## src/rtl/alu_exec.sv

```systemverilog
// alu_exec: execute-stage ALU sitting directly behind alu_control.
//
// Logical, arithmetic, compare and illegal codes finish in one cycle. A shift
// by a nonzero amount is done one bit per cycle in the SHIFT state. Results
// land in a single output register that has a valid/ready handshake, so a
// stalled consumer back-pressures the decode stage through in_ready.
//
// Ports:
//   clk        rising-edge clock
//   rst        synchronous reset, active-high
//   in_valid   operation request valid
//   in_ready   combinational: a request can be accepted this cycle
//   alu_ctrl   operation code (CTRL_W bits)
//   op_a       operand A (rs1)
//   op_b       operand B (rs2 or immediate); shifts use op_b[SHW-1:0]
//   out_valid  result register holds an unconsumed result
//   out_ready  consumer takes the result at this edge
//   result     registered result
//   zero       registered (result == 0)
//   illegal    registered: the accepted alu_ctrl was unsupported
//
// States:
//   state | meaning
//   IDLE  | can accept a request when the output slot is free or draining
//   SHIFT | iterative shift running; cnt_q = single-bit steps still to do

module alu_exec #(
    parameter int XLEN   = 32,
    parameter int CTRL_W = 4,
    parameter int SHW    = 5
) (
    input  logic              clk,
    input  logic              rst,
    input  logic              in_valid,
    output logic              in_ready,
    input  logic [CTRL_W-1:0] alu_ctrl,
    input  logic [XLEN-1:0]   op_a,
    input  logic [XLEN-1:0]   op_b,
    output logic              out_valid,
    input  logic              out_ready,
    output logic [XLEN-1:0]   result,
    output logic              zero,
    output logic              illegal
);

    localparam logic [CTRL_W-1:0] OP_AND  = CTRL_W'(4'b0000);
    localparam logic [CTRL_W-1:0] OP_OR   = CTRL_W'(4'b0001);
    localparam logic [CTRL_W-1:0] OP_ADD  = CTRL_W'(4'b0010);
    localparam logic [CTRL_W-1:0] OP_XOR  = CTRL_W'(4'b0011);
    localparam logic [CTRL_W-1:0] OP_SLL  = CTRL_W'(4'b0100);
    localparam logic [CTRL_W-1:0] OP_SRL  = CTRL_W'(4'b0101);
    localparam logic [CTRL_W-1:0] OP_SUB  = CTRL_W'(4'b0110);
    localparam logic [CTRL_W-1:0] OP_SRA  = CTRL_W'(4'b0111);
    localparam logic [CTRL_W-1:0] OP_SLT  = CTRL_W'(4'b1000);
    localparam logic [CTRL_W-1:0] OP_SLTU = CTRL_W'(4'b1001);

    typedef enum logic {
        S_IDLE  = 1'b0,
        S_SHIFT = 1'b1
    } state_t;

    state_t            state_q, state_d;
    logic [SHW-1:0]    cnt_q, cnt_d;
    logic [XLEN-1:0]   work_q, work_d;
    logic [CTRL_W-1:0] kind_q, kind_d;
    logic              out_valid_q, out_valid_d;
    logic [XLEN-1:0]   result_q, result_d;
    logic              zero_q, zero_d;
    logic              illegal_q, illegal_d;

    logic              accept;
    logic              is_shift;
    logic [SHW-1:0]    shamt;
    logic [XLEN-1:0]   alu_res;
    logic              alu_ill;
    logic [XLEN-1:0]   step;

    assign in_ready  = !rst && (state_q == S_IDLE) && (!out_valid_q || out_ready);
    assign accept    = in_valid && in_ready;
    assign shamt     = op_b[SHW-1:0];
    assign is_shift  = (alu_ctrl == OP_SLL) || (alu_ctrl == OP_SRL) || (alu_ctrl == OP_SRA);

    assign out_valid = out_valid_q;
    assign result    = result_q;
    assign zero      = zero_q;
    assign illegal   = illegal_q;

    // Single-cycle datapath. Shift codes only reach the output through this
    // path when the shift amount is zero, so they simply pass op_a.
    always_comb begin
        alu_res = '0;
        alu_ill = 1'b0;
        case (alu_ctrl)
            OP_AND:  alu_res = op_a & op_b;
            OP_OR:   alu_res = op_a | op_b;
            OP_ADD:  alu_res = op_a + op_b;
            OP_XOR:  alu_res = op_a ^ op_b;
            OP_SUB:  alu_res = op_a - op_b;
            OP_SLL,
            OP_SRL,
            OP_SRA:  alu_res = op_a;
            OP_SLT:  alu_res = {{(XLEN-1){1'b0}}, ($signed(op_a) < $signed(op_b))};
            OP_SLTU: alu_res = {{(XLEN-1){1'b0}}, (op_a < op_b)};
            default: alu_ill = 1'b1;
        endcase
    end

    // One-bit shift step for the iterative path.
    always_comb begin
        step = work_q;
        case (kind_q)
            OP_SLL:  step = {work_q[XLEN-2:0], 1'b0};
            OP_SRL:  step = {1'b0, work_q[XLEN-1:1]};
            OP_SRA:  step = {work_q[XLEN-1], work_q[XLEN-1:1]};
            default: step = work_q;
        endcase
    end

    always_comb begin
        state_d     = state_q;
        cnt_d       = cnt_q;
        work_d      = work_q;
        kind_d      = kind_q;
        out_valid_d = out_valid_q;
        result_d    = result_q;
        zero_d      = zero_q;
        illegal_d   = illegal_q;

        // Drain first; a result written below in the same cycle overrides it.
        if (out_valid_q && out_ready) begin
            out_valid_d = 1'b0;
        end

        case (state_q)
            S_IDLE: begin
                if (accept) begin
                    if (is_shift && (shamt != '0)) begin
                        state_d = S_SHIFT;
                        work_d  = op_a;
                        cnt_d   = shamt;
                        kind_d  = alu_ctrl;
                    end else begin
                        out_valid_d = 1'b1;
                        result_d    = alu_res;
                        zero_d      = (alu_res == '0);
                        illegal_d   = alu_ill;
                    end
                end
            end
            S_SHIFT: begin
                work_d = step;
                cnt_d  = cnt_q - SHW'(1);
                // The slot is guaranteed empty here: accept required it to be
                // free or draining, and nothing else writes it during SHIFT.
                if (cnt_q == SHW'(1)) begin
                    state_d     = S_IDLE;
                    out_valid_d = 1'b1;
                    result_d    = step;
                    zero_d      = (step == '0);
                    illegal_d   = 1'b0;
                end
            end
            default: state_d = S_IDLE;
        endcase
    end

    always_ff @(posedge clk) begin
        if (rst) begin
            state_q     <= S_IDLE;
            cnt_q       <= '0;
            work_q      <= '0;
            kind_q      <= '0;
            out_valid_q <= 1'b0;
            result_q    <= '0;
            zero_q      <= 1'b0;
            illegal_q   <= 1'b0;
        end else begin
            state_q     <= state_d;
            cnt_q       <= cnt_d;
            work_q      <= work_d;
            kind_q      <= kind_d;
            out_valid_q <= out_valid_d;
            result_q    <= result_d;
            zero_q      <= zero_d;
            illegal_q   <= illegal_d;
        end
    end

endmodule

```

## config.mk

```make
export PLATFORM = asap7
export DESIGN_NAME = alu_exec
export DESIGN_NICKNAME = d
export VERILOG_FILES = /design/src/rtl/alu_exec.sv
export SDC_FILE = /design/constraint.sdc
export NUM_CORES = 1
export LEC_CHECK = 0
export BUFFER_PORTS_ARGS = -buffer_cell BUFx2_ASAP7_75t_R
export CAP_MARGIN = 0
export CORE_MARGIN = 2.5
export CORE_UTILIZATION = 56
export CORNER = BC
export DETAILED_ROUTE_END_ITERATION = 10
export PLACE_DENSITY_LB_ADDON = 0.08
export SLEW_MARGIN = 20
export SYNTH_ARGS = -nofsm -noshare
export SYNTH_HDL_FRONTEND = slang
export SYNTH_SLANG_ARGS = --single-unit
```

## constraint.sdc

```tcl
# times in ps, capacitances in fF
create_clock -name clk -period 410 [get_ports clk]
set_input_delay 41 -clock clk [delete_from_list [all_inputs] [get_ports clk]]
set_output_delay 41 -clock clk [all_outputs]
set_load 1 [all_outputs]
```

==> results.md, run 1 <==
- Status: completed
- Fin. Hold Viols: 0
- Die Area: 482.5 um^2
- Final Wtd Congestion: 0.6036
- H-tree Lvls: 3
- TritonCTS clock tree: done
- Worst-margin pin slew: 169.4 ps
- Later-pin clock latency in the skew report: 48 ps
- Synth Instances: 1431
- DIE HEIGHT: 21.97 um
- Reg clk slew, reported paths: 19 ps
- I/O Pins: 108
- Core box area: 282.9 um^2
- Num CTS Buffers: 9
- Port Buffers: 107
- Overflow after GRT: 0
- Final net count: 1649
- RSZ-0062 raised after global routing: no
- CP peak stage delay: 29 ps
- Setup Skew: 3.398 ps
- First-pass GRT wire length: 6910 um
- CTS sink cnt: 77
- Area share of fa/ha/maj cells after synthesis: 4.613%
- Mean Syn Cell Area: 0.1126 um^2
- Postcts setup bufs: 0
- Fin crit share: 91.06%
- Max VDD drop: 2239 uV
- Routed length per instance: 2.735 um
- # DRC: 0
- Avg Vias per Cell: 8.504
- Area leader, netlist: DFFHQNx1
- M3 Routed Length: 2242 um
- Synthesized area: 161.2 um^2
- Compound-gate portion of the synthesized area: 41.42%
- Syn Nets: 1506
- Place WS: -17.43 ps
- Worst path cell trace: BUFx2 -> XNOR2x2 -> AND4x1 -> NAND2x1 -> AO21x1 -> NAND2x1 -> AO221x1 -> AOI221x1 -> OA21x2 -> MAJx2 -> FAx1 -> OR5x1 -> INVx1 -> OR2x2 -> OR4x1 -> OAI22x1 -> OA211x2 -> AND4x1 -> AND4x1 -> OA21x2
- Synthesis-to-layout area growth: 10.95%
- Vias in the first global route: 12360
- Simple-Gate Fraction of Synth Area: 25.25%
- Root Buffer: BUFx4
- Setup TNS: 0 ps
- Post-route worst setup slack: 36.66 ps
- Final antenna-violating net count: 0
- 1st-iter DRT viols: 340
- M2 Wirelength: 1701 um
- M4 wire length: 603 um
- First-pass DRT Iterations: 4
- Cts hold-fix bufs: 0
- Maximum fanout along the worst path: 3
- Final Setup Violations: 0
- Die X: 21.97 um
- Post-CTS Resized: 0
- DP Wirelength: 3783 um
- Sequential area share after synthesis: 13.93%
- Pin count of the biggest net entering global routing: 52
- Max frequency: 2679 MHz
- Gr usage total: 11.12%
- Pwr Density: 6305 nW/um^2
- Most frequent cells in the layout: 158 x AO21x1, 138 x BUFx3, 135 x OA21x2
- Max-Cap Viols: 0
- Most common cell after layout, fill and taps aside: AO21x1
- Layout cell share with drive strength beyond 1: 50.79%
- Yosys warns: 1
- XOR/XNOR Fraction of Synth Area: 5.870%
- Combinational family with the most area after synthesis: compound AO/OA/AOI/OAI gates
- Largest cells by area after synthesis: DFFHQNx1 14%, AO21x1 8.6%, OA21x2 8.5%
- Min cycle time layout: 373.3 ps
- Final wirelength: 4658 um
- Share of Yosys cell area claimed by the top area cell type: 13.93%
- Max Root-Sink Buffers: 2
- Setup CP Type: in -> reg
- Hold Crit Class: in -> reg
- CP Launch Type: input port
- Req. time, crit path: 450 ps
- CP max-delay cell: AO221x1
- Critical Path End Type: flop
- N_diodes: 0
- Critical Path AT: 413 ps
- Routed via count: 14480
- CP most frequent cell: AND4x1
- Yosys reg bits: 77
- Yosys cell types: 44
- Final Max Slew Viols: 0
- Row count: 62
- LEAKAGE: 0.1201 uW
- Starting density of the core: 56.97%
- Max transition margin: 47.07%
critical path: cells and delay by family:
kind	cells	cell delay, ps
xor gates and xnor gates	1	22
adders and majority gates	2	36
buffers and inverters	2	19
and+or+nand+nor	8	148
AOI/OAI and AO/OA	7	143
cell type report:
type / instances / area (um^2)
fillers: 1628 / 104.1
clock buffers: 15 / 2.012
multi-input cells: 1111 / 124.4
inverters: 123 / 5.438
well taps: 124 / 3.616
flip-flops and latches: 77 / 22.45
clock inverters: 1 / 0.07290
repair buffers: 252 / 20.89
logic make-up after synthesis:
kind of cell | Yosys count
AND/OR/NAND/NOR | 444
XOR/XNOR | 59
flip-flops | 77
buffers and inverters | 243
AO/OA/AOI/OAI | 553
adder cells (fa/ha/maj) | 55
cell usage after synthesis, drive strengths merged:
cell type and instances:
NAND2 58, NAND3 3, AO22 4, OA211 45, OR3 25, OR4 9, NOR2 94, AO221 17
AO33 1, OA221 2, AND3 43, AOI221 13, XNOR2 33, OAI21 28, AO21 158, OR2 39
AO32 19, OA22 12, NOR3 8, MAJ 52, AOI22 4, AO31 17, FA 3, XOR2 26
AO211 6, INV 123, DFFHQN 77, AND5 10, AND2 121, AOI21 29, OA31 6, AOI211 16
BUF 120, OA21 135, OA222 34, AND4 29, OAI22 7, OR5 5
per-layer routing:
| metal | up-vias | part of all wire, % | GRT usage, % |
|---|---|---|---|
| M4 | 107 | 13 | 2.697 |
| M6 | 0 | 0 | 0 |
| M3 | 1081 | 48 | 22.63 |
| M1 | 5462 | - | - |
| M2 | 7831 | 37 | 26.22 |
| M7 | - | 0 | 0 |
| M5 | 2 | 2.4 | 1.946 |
per-stage QoR:
step           util (%)  total power [uW]  instances  hold WS [ps]  area (um^2)
2_1_floorplan         -             787.2       1431         39.04        162.5
3_3_place_gp      62.48             905.0       1687         40.46        176.8
3_5_place_dp      62.48             907.1       1687         40.10        176.8
4_1_cts           63.21              1123       1703         11.57        178.9
5_1_grt           63.21              1155       1703         11.19        178.9
6_report          63.21              1128       1703         12.73        178.9
power breakdown:
| group | total (uW) | leakage (uW) | internal, uW | switching, uW |
|---|---|---|---|---|
| Sequential | 308 | 0.0126 | 299 | 8.61 |
| Combinational | 594 | 0.106 | 294 | 300 |
| Clock | 226 | 0.00172 | 123 | 103 |
worst paths after layout:
check	to	start	slack, ps	cells after the start
setup / recovery	zero$_SDFFE_PP0P_	op_a[6]	37	20
hold / removal	out_valid$_SDFF_PP0_	out_ready	13	3
hold reg to reg	result[14]$_SDFFE_PP0P_	result[14]$_SDFFE_PP0P_	41	1
setup reg to reg	zero$_SDFFE_PP0P_	kind_q[2]$_SDFFE_PP0P_	92	11
registers in the layout, indices dropped and copies added, names as in the netlist:
name	flops
zero	1
illegal	1
cnt_q	5
state_q	1
out_valid	1
result	32
kind_q	4
work_q	32
(Power assumes the default switching activity.)
==> run 2: changes to the inputs <==
- CELL_PAD_IN_SITES_DETAIL_PLACEMENT: default -> 0
- CELL_PAD_IN_SITES_GLOBAL_PLACEMENT: default -> 1
- CORE_UTILIZATION: 56 -> 43
==> results.md, run 2 (same netlist as run 1, synthesis figures left out) <==
- Pin count of the biggest net entering global routing: 53 (+1.9%)
- Logic pwr share: 55.6% (+3.0 points)
- Worst setup path end: zero$_SDFFE_PP0P_
- Overflow after GRT: 0 (unchanged)
- Clk network pwr share: 16.0% (-4.1 points)
- Routed via count: 14510 (+0.20%)
- Later-pin clock latency in the skew report: 49 ps (about the same)
- Most common cell after layout, fill and taps aside: AO21x1
- Die Area: 593.5 um^2 (+23%)
- P_sw: 412.5 uW (+0.11%)
- Place WS: -23.61 ps (-6.182 ps)
- Final Max Slew Viols: 0 (unchanged)
- Status: completed
- Critical Path AT: 423 ps (+11 ps)
- First-pass GRT wire length: 7415 um (+7.3%)
- Setup TNS: 0 ps (unchanged)
- DP Wirelength: 4141 um (+9.5%)
- LEAKAGE: 0.1195 uW (-0.48%)
- Flop pwr share: 28.5% (+1.2 points)
- Avg Vias per Cell: 8.418 (-1.0%)
- Req. time, crit path: 450 ps (about the same)
- CP startpoint: op_a[6]
- Sw Share: 38.16% (+1.6 points)
- Max VDD drop: 1676 uV (-25%)
- Gr usage total: 9.914% (-1.2 points)
- Synthesis-to-layout area growth: 11.03% (about the same)
- # DRC: 0 (unchanged)
- Max-Cap Viols: 0 (unchanged)
- Final Setup Violations: 0 (unchanged)
- Post-route worst setup slack: 26.50 ps (-10.16 ps)
- R2R depth: 11 (unchanged)
- Reg clk slew, reported paths: 18 ps (about the same)
- I/O Pins: 108 (unchanged)
- Most frequent cells in the layout: 158 x AO21x1, 150 x BUFx3, 135 x OA21x2
- Layout cell share with drive strength beyond 1: 50.95% (+0.16 points)
- Maximum fanout along the worst path: 7 (+4)
- DIE HEIGHT: 24.36 um (+11%)
- Num CTS Buffers: 9 (unchanged)
- TritonCTS clock tree: done
- CP Launch Type: input port
- Vias in the first global route: 12570 (+1.7%)
- Fin crit share: 93.54% (+2.5 points)
- H-tree Lvls: 3 (unchanged)
- Core box area: 364.4 um^2 (+29%)
- Fin. Hold Viols: 0 (unchanged)
- Die X: 24.36 um (+11%)
- RSZ-0062 raised after global routing: no
- Postcts setup bufs: 0 (unchanged)
- Critical Path End Type: flop
- Max frequency: 2608 MHz (-2.6%)
- First-pass DRT Iterations: 5 (+1)
- Final antenna-violating net count: 0 (unchanged)
- Final Wtd Congestion: 0.6163 (+2.1%)
- Cts hold-fix bufs: 0 (unchanged)
- Hold Crit Class: in -> reg
- Root Buffer: BUFx4
- Final wirelength: 5092 um (+9.3%)
- RR Endpoint: zero$_SDFFE_PP0P_
- Max transition margin: 45.05% (-2.0 points)
- Fillers: 2123 (+30%)
- Final net count: 1656 (+0.42%)
- Starting density of the core: 44.24% (-13 points)
- R2R Setup Slk: 92 ps (about the same)
- CTS sink cnt: 77 (unchanged)
- 1st-iter DRT viols: 365 (+7.4%)
- Port Buffers: 107 (unchanged)
- Routed length per instance: 2.954 um (+8.0%)
- Post-CTS Resized: 0 (unchanged)
- Design Power: 1081 uW (-4.1%)
- Worst-margin pin slew: 175.8 ps (+6.473 ps)
- Row count: 70 (+13%)
- Max Root-Sink Buffers: 2 (unchanged)
- Pwr Density: 6041 nW/um^2 (-4.2%)
- RR Startpoint: kind_q[2]$_SDFFE_PP0P_
- Setup CP Type: in -> reg
- P_int: 668.5 uW (-6.6%)
- N_diodes: 0 (unchanged)
- Setup Skew: 3.087 ps (-0.3115 ps)
- Min cycle time layout: 383.5 ps (+10.16 ps)
run 2: changes by cell type in the layout (fill, tap and decap cells not counted):
cell	change
BUFx3	+12
BUFx6f	-5
BUFx12	-1
BUFx24	-1
run 2: how the worst min path moves through the flow:
stage                                  from                 endpoint  slack (ps)  depth (start not counted)
floorplan           result[14]$_SDFFE_PP0P_  result[14]$_SDFFE_PP0P_          39                          1
global placement    result[14]$_SDFFE_PP0P_  result[14]$_SDFFE_PP0P_          40                          1
detailed placement  result[14]$_SDFFE_PP0P_  result[14]$_SDFFE_PP0P_          41                          1
CTS                               out_ready     out_valid$_SDFF_PP0_          12                          3
global route                      out_ready     out_valid$_SDFF_PP0_          11                          3
finish                            out_ready     out_valid$_SDFF_PP0_          13                          3
run 2: cell type report:
class / instances / area [um^2] / share of cell area [%]
sequential: 77 / 22.45 / 12.55
timing repair buffer: 259 / 21.21 / 11.85
tap: 140 / 4.082 / 2.281
clock inverter: 1 / 0.07290 / 0.04073
clock buffer: 13 / 1.341 / 0.7495
inverter: 123 / 5.438 / 3.039
multi-input combinational: 1111 / 124.4 / 69.49
run 2: per-stage QoR:
| stage | instances | instance area [um^2] | hold WS, ps | util [%] |
|---|---|---|---|---|
| 2_1_floorplan | 1431 | 162.5 | 39.04 | - |
| 3_3_place_gp | 1710 | 177.6 | 40.44 | 48.73 |
| 3_5_place_dp | 1710 | 177.6 | 40.59 | 48.73 |
| 4_1_cts | 1724 | 179.0 | 11.89 | 49.12 |
| 5_1_grt | 1724 | 179.0 | 10.62 | 49.12 |
| 6_report | 1724 | 179.0 | 12.85 | 49.12 |
run 2: power by group through the flow:
stage	Sequential (uW)	Clock, uW	Combinational (uW)
floorplan	317	0	470
global placement	318	0	596
detailed placement	318	0	597
CTS	308	172	598
global route	308	180	623
finish	308	173	601
run 2: routing by layer:
| layer | GRT usage (%) | vias up | routed length [um] |
|---|---|---|---|
| M7 | 0 | - | 0 |
| M6 | 0 | 0 | 0 |
| M5 | 1.712 | 0 | 127 |
| M4 | 2.102 | 102 | 501 |
| M3 | 20.00 | 877 | 2412 |
| M2 | 23.96 | 8059 | 2050 |
| M1 | - | 5474 | - |
run 2: critical path: stages:
cell,delay [ps]
BUFx2,18
XNOR2x2,25
AND4x1,26
NAND2x1,8
AO21x1,19
NAND2x1,18
AO221x1,33
AOI221x1,18
OA21x2,22
MAJx2,21
FAx1,15
OR5x1,18
INVx1,5
OR2x2,16
OR4x1,25
OAI22x1,13
OA211x2,21
AND4x1,21
AND4x1,21
OA21x2,15
==> run 3: changes to the inputs <==
- ABC_AREA: default -> 1
==> results.md, run 3 <==
- Pin count of the biggest net entering global routing: 53 (unchanged)
- Share of Yosys cell area claimed by the top area cell type: 12.42% (-1.5 points)
- Top delay family on crit path: simple AND/OR/NAND/NOR gates
- # DRC: 0 (unchanged)
- First-pass GRT wire length: 8211 um (+11%)
- Most frequent cells in the layout: 244 x INVx1, 219 x NAND2x1, 198 x NOR2x1
- P_int: 614.3 uW (-8.1%)
- Starting density of the core: 43.73% (-0.51 points)
- Mean Syn Cell Area: 0.1053 um^2 (-6.5%)
- 1st-iter DRT viols: 261 (-28%)
- Worst path cell trace: INVx1 -> NOR2x1 -> NAND2x1 -> NOR2x1 -> AO32x1 -> AO21x1 -> OR4x1 -> NOR2x1 -> AND3x1 -> AOI21x1 -> AOI21x1
- Worst hold slack: 11.13 ps (-1.717 ps)
- Area leader, netlist: DFFHQNx1
- Maximum fanout along the worst path: 31 (+24)
- Final Max Slew Viols: 0 (unchanged)
- Yosys reg bits: 77 (unchanged)
- LEAKAGE: 0.1236 uW (+3.5%)
- M2 Wirelength: 2317 um (+13%)
- Ys async rst share: 0% (unchanged)
- Hold Crit Class: in -> reg
- Largest cells by area after synthesis: DFFHQNx1 12%, AOI21x1 12%, NAND2x1 11%
- Port Buffers: 107 (unchanged)
- Flop pwr share: 26.8% (-1.7 points)
- Max Root-Sink Buffers: 2 (unchanged)
- P_sw: 525.8 uW (+27%)
- Fin. Hold Viols: 0 (unchanged)
- RSZ-0062 raised after global routing: no
- Critical Path End Type: flop
- Vias in the first global route: 13140 (+4.5%)
- Routed length per instance: 3.012 um (+2.0%)
- Final antenna-violating net count: 0 (unchanged)
- Final wirelength: 5820 um (+14%)
- Req. time, crit path: 450 ps (about the same)
- Final Setup Violations: 0 (unchanged)
- DP Wirelength: 4856 um (+17%)
- Row count: 75 (+7.1%)
- Critical Path AT: 374 ps (-49 ps)
- Fin crit share: 81.50% (-12 points)
- Max frequency: 2993 MHz (+15%)
- Setup TNS: 0 ps (unchanged)
- CP Launch Type: flop
- Most used DFF post-synth: DFFHQNx1
- Reg clk slew, reported paths: 18 ps (about the same)
- Yosys cell types: 44 (unchanged)
- Design Power: 1140 uW (+5.5%)
- Logic pwr share: 56.7% (+1.1 points)
- Final Wtd Congestion: 0.6267 (+1.7%)
- Cell with the most instances after synthesis: INVx1
- Core box area: 413.3 um^2 (+13%)
- M3 Routed Length: 2715 um (+13%)
- DIE HEIGHT: 25.50 um (+4.7%)
- Post-route worst setup slack: 75.87 ps (+49.37 ps)
- Num CTS Buffers: 9 (unchanged)
- Routed via count: 15410 (+6.2%)
- M4 wire length: 607 um (+21%)
- Gr usage total: 10.40% (+0.48 points)
- First-pass DRT Iterations: 4 (-1)
- Final net count: 1853 (+12%)
- Status: completed
- Later-pin clock latency in the skew report: 50 ps (about the same)
- Max layer used: M5
- I/O Pins: 108 (unchanged)
- Commonest cells post-synth: 245 x INVx1, 219 x NAND2x1, 198 x NOR2x1, 183 x AOI21x1, 140 x OAI21x1
- Die X: 25.50 um (+4.7%)
- CP max-delay cell: NOR2x1
- Postcts setup bufs: 0 (unchanged)
- Root Buffer: BUFx4
- Setup Skew: 3.113 ps (+0.02661 ps)
- Post-CTS Resized: 0 (unchanged)
- Clk network pwr share: 16.5% (+0.5 points)
- CP most frequent cell: NOR2x1
- Sequential area share after synthesis: 12.42% (-1.5 points)
- Max VDD drop: 2199 uV (+31%)
- Bufs and invs on worst path: 1 (-1)
- Max transition margin: 59.12% (+14 points)
- Syn Nets: 1791 (+19%)
- Avg Vias per Cell: 7.974 (-5.3%)
- Synthesis-to-layout area growth: 4.945%
- Cts hold-fix bufs: 0 (unchanged)
- Max-Cap Viols: 0 (unchanged)
- Die Area: 650.4 um^2 (+9.6%)
- TritonCTS clock tree: done
- Synthesized area: 180.7 um^2 (+12%)
- Place WS: 32.83 ps (+56.45 ps)
- Sw Share: 46.11% (+8.0 points)
- Pwr Density: 6011 nW/um^2 (-0.49%)
- Min cycle time layout: 334.1 ps (-49.37 ps)
- Setup CP Type: reg -> reg
- H-tree Lvls: 3 (unchanged)
- N_diodes: 0 (unchanged)
- Overflow after GRT: 0 (unchanged)
- Most common cell after layout, fill and taps aside: INVx1
- Yosys warns: 1 (unchanged)
- CTS sink cnt: 77 (unchanged)
- CP peak stage delay: 54 ps (+21 ps)
- Worst-margin pin slew: 130.8 ps (-45.00 ps)
- Synth Instances: 1716 (+20%)
- Layout cell share with drive strength beyond 1: 26.04% (-25 points)
==> run 3: cell count changes after synthesis, sizes merged, moves of 37 or more <==
cell	delta
OA21	-48
AO21	-71
AOI21	+154
BUF	-37
INV	+130
NOR2	+121
MAJ	-49
NAND2	+183
OAI21	+112
==> run 3: power groups by stage <==
stage                     combinational, uW  sequential [uW]  clock [uW]
after floorplan                         539              316           0
after global placement                  642              317           0
after detailed placement                643              317           0
after CTS                               644              306         190
after global routing                    671              306         199
final                                   646              306         188
==> run 3: per-stage QoR <==
step,util [%],std cells,area [um^2]
2_1_floorplan,-,1716,180.7
3_3_place_gp,45.50,1917,188.1
3_5_place_dp,45.50,1917,188.1
4_1_cts,45.89,1932,189.7
5_1_grt,45.89,1932,189.7
6_report,45.89,1932,189.7
==> run 3: final timing paths <==
path | startpoint | end | slack, ps | cells after the start
setup / recovery | kind_q[3]$_SDFFE_PP0P_ | zero$_SDFFE_PP0P_ | 76 | 11
hold / removal | out_ready | out_valid$_SDFF_PP0_ | 11 | 3
setup reg to reg | kind_q[3]$_SDFFE_PP0P_ | zero$_SDFFE_PP0P_ | 76 | 11
hold reg to reg | result[4]$_SDFFE_PP0P_ | result[4]$_SDFFE_PP0P_ | 41 | 1
==> run 3: cell families after synthesis <==
kind of cell,Yosys count,synth area share (%)
simple gates,630,33.06
compound gates,608,38.43
buf+inv,336,10.28
flops,77,12.42
xor+xnor,59,5.251
fa+ha+maj,6,0.5566
==> run 3: layout make-up <==
type / count / area [um^2]
inverter: 253 / 11.21
clock inverter: 3 / 0.2187
fill: 2442 / 223.7
sequential: 77 / 22.45
multi-input combinational: 1303 / 139.7
clock buffer: 12 / 1.385
tap: 150 / 4.374
timing repair buffer: 134 / 10.34
==> run 3: per-layer routing <==
metal  vias up  GRT usage, %
M2        8638         24.64
M6           0             0
M4         107         3.059
M5           0         2.204
M3         871         20.46
M1        5789             -
M7           -             0
==> run 3: worst register-to-register path: cells and delay by family (launching register included) <==
kind	cells	stage delay [ps]
flip-flops	1	39
AND/OR/NAND/NOR	6	178
AO/OA/AOI/OAI	4	96
buffers and inverters	1	12
